File: config.mk
export PLATFORM = asap7
export DESIGN_NAME = leb128_enc32
export DESIGN_NICKNAME = d
export VERILOG_FILES = /design/src/rtl/leb128_enc32.sv
export SDC_FILE = /design/constraint.sdc
export NUM_CORES = 1
export LEC_CHECK = 0
export BUFFER_PORTS_ARGS = -buffer_cell BUFx4_ASAP7_75t_R
export CAP_MARGIN = 40
export CORE_ASPECT_RATIO = 0.8
export CORE_MARGIN = 1.2
export CORE_UTILIZATION = 58
export CORNER = WC
export CTS_BUF_LIST = BUFx8_ASAP7_75t_R
export CTS_CLUSTER_SIZE = 28
export DETAILED_ROUTE_END_ITERATION = 7
export GPL_TIMING_DRIVEN = 0
export PLACE_DENSITY = 0.86
export SETUP_SLACK_MARGIN = 15.0
export SYNTH_ARGS = -nofsm -noshare
export SYNTH_HDL_FRONTEND = slang
export SYNTH_SLANG_ARGS = --single-unit
File: constraint.sdc
# times in ps, capacitances in fF
create_clock -name clk -period 610 [get_ports clk]
set_clock_uncertainty 5 [all_clocks]
set_input_delay 30.5 -clock clk [delete_from_list [all_inputs] [get_ports clk]]
set_output_delay 30.5 -clock clk [all_outputs]
set_load 0.5 [all_outputs]
File: src/rtl/leb128_enc32.sv
// Streaming LEB128 encoder: one 32-bit word in, its 1..5 byte LEB128 sequence out.
// SIGNED selects ULEB128 (0) or SLEB128 (1) at elaboration time.
module leb128_enc32 #(
    parameter bit SIGNED = 1'b0
) (
    input  logic        clk,
    input  logic        reset,
    input  logic        in_valid,
    output logic        in_ready,
    input  logic [31:0] in_data,
    output logic        out_valid,
    input  logic        out_ready,
    output logic [7:0]  out_data,
    output logic        out_last
);

    typedef enum logic {
        IDLE = 1'b0,
        EMIT = 1'b1
    } state_t;

    state_t      state_q, state_d;
    logic [31:0] sreg_q, sreg_d;
    logic [2:0]  idx_q, idx_d;

    logic [31:0] shr_log;
    logic [31:0] shr_ar;
    logic [31:0] shr;
    logic        last;
    logic        out_xfer;
    logic        in_xfer;

    // Kept as separate assigns so the arithmetic shift is not made unsigned by a mixed ?: context.
    assign shr_log = sreg_q >> 7;
    assign shr_ar  = $signed(sreg_q) >>> 7;
    assign shr     = SIGNED ? shr_ar : shr_log;

    always_comb begin
        last = 1'b0;
        if (idx_q == 3'd4) begin
            last = 1'b1;
        end else if (SIGNED) begin
            last = ((shr == 32'd0) && !sreg_q[6]) || ((shr == 32'hFFFF_FFFF) && sreg_q[6]);
        end else begin
            last = (shr == 32'd0);
        end
    end

    assign out_valid = (state_q == EMIT);
    // Gated with out_valid so the idle outputs read as zero after reset.
    assign out_last  = out_valid && last;
    assign out_data  = {out_valid && !last, sreg_q[6:0]};
    assign out_xfer  = out_valid && out_ready;
    assign in_ready  = (state_q == IDLE) || (out_xfer && last);
    assign in_xfer   = in_valid && in_ready;

    always_comb begin
        state_d = state_q;
        sreg_d  = sreg_q;
        idx_d   = idx_q;
        if (in_xfer) begin
            state_d = EMIT;
            sreg_d  = in_data;
            idx_d   = 3'd0;
        end else if (out_xfer) begin
            if (last) begin
                state_d = IDLE;
            end else begin
                sreg_d = shr;
                idx_d  = idx_q + 3'd1;
            end
        end
    end

    always_ff @(posedge clk) begin
        if (reset) begin
            state_q <= IDLE;
            sreg_q  <= 32'd0;
            idx_q   <= 3'd0;
        end else begin
            state_q <= state_d;
            sreg_q  <= sreg_d;
            idx_q   <= idx_d;
        end
    end

endmodule

== Word level (Yosys, flattened, before mapping) ==
Index checks and enable logic that the tools add are counted.
Cells by class
  bitwise gates (word level): 2
  add/sub/neg operators: 1
  muxes and demuxes: 7
  reduce and logical (&&, ||, !) cells: 14
  equal/unequal tests: 2
Operators with widths (count)
  32-bit 2-to-1 mux: 3
  32-bit logical NOT: 1
  2-bit AND reduction: 3
  1-bit logical AND: 5
  1-bit 2-to-1 mux: 4
  2-bit nonzero test: 2
  3-bit by 1-bit adder with 3-bit output, second input constant: 1
  3-bit == test, second input constant: 1
  2-bit by 1-bit != test with 1-bit output, second input constant: 1
  1-bit NOT: 2
  2-bit OR reduction: 1
  1-bit logical NOT: 1
  1-bit logical OR: 1
Storage, ports and cells
  bits in registers: 36
  bits of input ports: 36
  output and inout bits: 11
  word-level logic and storage cells: 29

== Logic depth before layout (Yosys ltp) ==
  depth in word-level cells: 7
  gate-level depth with buffers: 9
  gate-level depth less buffers: 6

== Worst setup path before layout ==
Ideal clock, no wire load.
  path kind: register to register
  from: reg sreg_q[30]
  to: reg idx_q[1]
  library setup time: 7.9 ps
  required time: 597.1 ps
  path buffers: 3
  path slack: 160.7 ps
  clock period less this slack: 449.3 ps
  stages on the path, launching flop included: 10
  data arrival time: 436.4 ps
  cells stage by stage: DFFHQNx1 -> AND4x1 -> AND4x1 -> BUFx6f -> AOI221x1 -> INVx2 -> BUFx6f -> NAND2x2 -> OA211x2 -> BUFx6f
Between the ends
  cells in the longest elaborated chain, start to end: 6
  elaborated cells on any way between the ends: 8
  classes of those cells: 1 x mux; 1 x bitwise; 6 x reduce/logical
Ends and longest elaborated chain
  start: declaration: line 23  | logic [31:0] sreg_q, sreg_d;
  start signal: assignment: line 82  | sreg_q <= sreg_d;
  32-bit logical NOT (*): line 45  | last = (shr == 32'd0);
  1-bit 2-to-1 mux (*): line 40  | if (idx_q == 3'd4) begin
  1-bit logical AND: line 54  | assign in_ready = (state_q == IDLE) || (out_xfer && last);
  1-bit logical OR: line 54
  1-bit logical AND: line 55  | assign in_xfer = in_valid && in_ready;
  2-bit OR reduction (no source line)
  end signal: assignment: line 83  | idx_q <= idx_d;
  end: declaration: line 24  | logic [2:0] idx_q, idx_d;
Every way passes the cells marked *; elsewhere a longest branch is shown, timed or not.
A chain may end at the register's enable or synchronous reset.

== Final worst setup path ==
  from: reg sreg_q[30]
  to: out in_ready
Between the ends
  cells in the longest elaborated chain, start to end: 4
Ends and longest elaborated chain
  32-bit logical NOT: line 45
  1-bit 2-to-1 mux: line 40
  1-bit logical AND: line 54
  1-bit logical OR: line 54
  end: declaration: line 9  | output logic in_ready,
No other way between the ends.

==> metrics.cfg <==
[sta]
worst_pin_slew_ps=136
period_needed_ps=546
slew_viol_final=0
tns_ps=0
clock.fmax_ghz=1.83
setup_viol=0
period_share_pct=89.5
slew_headroom_pct=57.5
finalHoldViolCount=0
rsz0062_at_grt=no

[drt]
wl_m2_um=253
ant_nets=0
drc=0
drt_iter0_markers=93
drt_pre_antenna_iters=5
vias=2705
routed_wl_um=680
highest_layer=M6
routed_via_density=7.37
wl_m4_um=106
wl_per_cell_um=1.85
m3_length_um=295

[run_status]
outcome=finished clean

[synth]
synthesis.instances=265
synth_seq_area_share_pct=32.1
synth_nets=301
ys_ff_latch=36
yosysWarningCount=1
avgSynthCellArea_um2=0.124
synth_comb_area_leader=compound AO/OA/AOI/OAI gates
synth_compound_area_share_pct=30.5
syn_area_um2=32.7
synth_fa_ha_area_share_pct=0
synth-xor-area-share_pct=0.490
synth_cell_types=24
synth-simple-area-share_pct=21.5

[clock_network]
clock_latency_ps=68
cts-buffers-inserted=5
cts_root_buf=BUFx8
cts_buffer_depth=2
cts.sinks=36
cts_setup_buffers=0
htreeDepth=2
cts_tree=done
cts_resized=0
cts.clk_slew.worst_paths_ps=24
hold_buffers=0

[placement]
dpl_cell_area_um2=38.8
portBuffers=46
globalplace.congestion=0.599
dp_hpwl_um=509

[critical_path]
critPathLaunchType=flip-flop
path_class=reg -> out
required_ps=575
arrival_ps=510
worstSetupEndpointType=output port
crit_fanout=10

[cells_and_area]
multiInputGateArea_um2=17.2
seq_area_um2=10.5
nets=354
area_delta_synth_final_pct=22.2
n_antenna_cell=0
final_area_um2=40.0
layout-drive-gt1-share_pct=41.7
n_fill_cell=292
final_common_cell=BUFx4
mostFrequentLayoutCells=BUFx4, INVx1, BUFx2, DFFHQNx1, AND3x1
fin_util_pct=74.2

[power_and_ir_drop]
p_total_mw=0.148
power_density_mw_per_mm2=3710
peakVddDrop_mv=1.77
p_leak_nw=498

[grt]
grt_pass1_vias=2444
grt_max_degree=12
track_usage_pct=8.84
grt_pass1_wl_mm=1.11
grt-ovfl-total=0

[flow_run]
cap_violations=0

[floorplanning]
io_pins=47
num_rows=24
die-area_um2=98.5
initial_utilization_pct=60.7
core_um2=53.9
die_y_um=9.12
die_w_um=10.8

[min_path]
hold_class=in -> reg

[per-stage QoR]
stage / setup WS [ps] / cells / hold slack [ps]
2_1_floorplan: 161 / 265 / 52.5
3_3_place_gp: 122 / 359 / 92.8
3_5_place_dp: 119 / 359 / 93.5
4_1_cts: 68.8 / 367 / 20.3
5_1_grt: 50.5 / 367 / 21.2
6_report: 64.3 / 367 / 19.0
[area by class of cell]
| cell class | instances | share of cell area (%) |
|---|---|---|
| timing repair buffer | 46 | 11.7 |
| inverter | 40 | 4.41 |
| sequential | 36 | 26.2 |
| tap | 48 | 3.50 |
| clock inverter | 2 | 0.292 |
| buffer | 41 | 8.24 |
| clock buffer | 6 | 2.62 |
| multi-input combinational | 148 | 42.9 |
[logic make-up (layout without fill, tap and decap cells)]
group / after synthesis / in the layout
buffers and inverters: 81 / 135
and+or+nand+nor: 78 / 78
AOI/OAI and AO/OA: 69 / 69
xor gates and xnor gates: 1 / 1
DFF: 36 / 36
[final timing paths]
path / depth (start not counted) / start / slack, ps / endpoint
worst max-delay path: 7 / sreg_q[30]$_SDFFE_PP0P_ / 64 / in_ready
worst min register to register: 2 / sreg_q[0]$_SDFFE_PP0P_ / 102 / sreg_q[0]$_SDFFE_PP0P_
worst min-delay path: 4 / in_data[17] / 19 / sreg_q[17]$_SDFFE_PP0P_
worst max register to register: 9 / sreg_q[30]$_SDFFE_PP0P_ / 109 / idx_q[2]$_SDFFE_PP0P_
[routing by layer]
metal	vias up	global-route usage (%)
M2	1359	21.1
M5	3	2.14
M6	0	0
M4	28	3.65
M1	1058	-
M3	257	16.1
M7	-	0
[cells in the mapped netlist]
cell type,number,area [µm²]
INVx1,39,1.71
BUFx2,36,2.62
DFFHQNx1,36,10.5
AND3x1,30,2.62
OR3x1,26,2.27
AOI21x1,23,2.68
AO222x2,22,3.85
AND4x1,8,0.816
AO32x1,7,0.816
NOR2x1,7,0.612
OA21x2,6,0.612
AOI221x1,4,0.816
BUFx6f,4,0.583
AND2x2,3,0.262
AOI211x1,3,0.525
NAND2x1,2,0.175
OA211x2,2,0.233
AND5x1,1,0.117
AO211x2,1,0.233
BUFx3,1,0.0875
INVx2,1,0.0583
NAND2x2,1,0.146
OA31x2,1,0.219
XNOR2x2,1,0.160
[power by group]
part	leakage [nW]	total (mW)	internal, mW	switching (mW)
clock	21.2	0.0462	0.0267	0.0195
sequential	98.1	0.0638	0.0604	0.00328
combinational	379	0.0383	0.0215	0.0164
[critical path: stages (launching register included)]
cell      delay [ps]
DFFHQNx1          95
AND4x1            51
AND4x1            54
BUFx6f            34
AOI221x1          66
INVx2             44
BUFx3             51
BUFx4             43
[flip-flops by register name (all words and copies together), names as in the netlist]
register and flops:
out_valid 1, idx_q 3, sreg_q 32
Power figures use the tool's default switching activity.
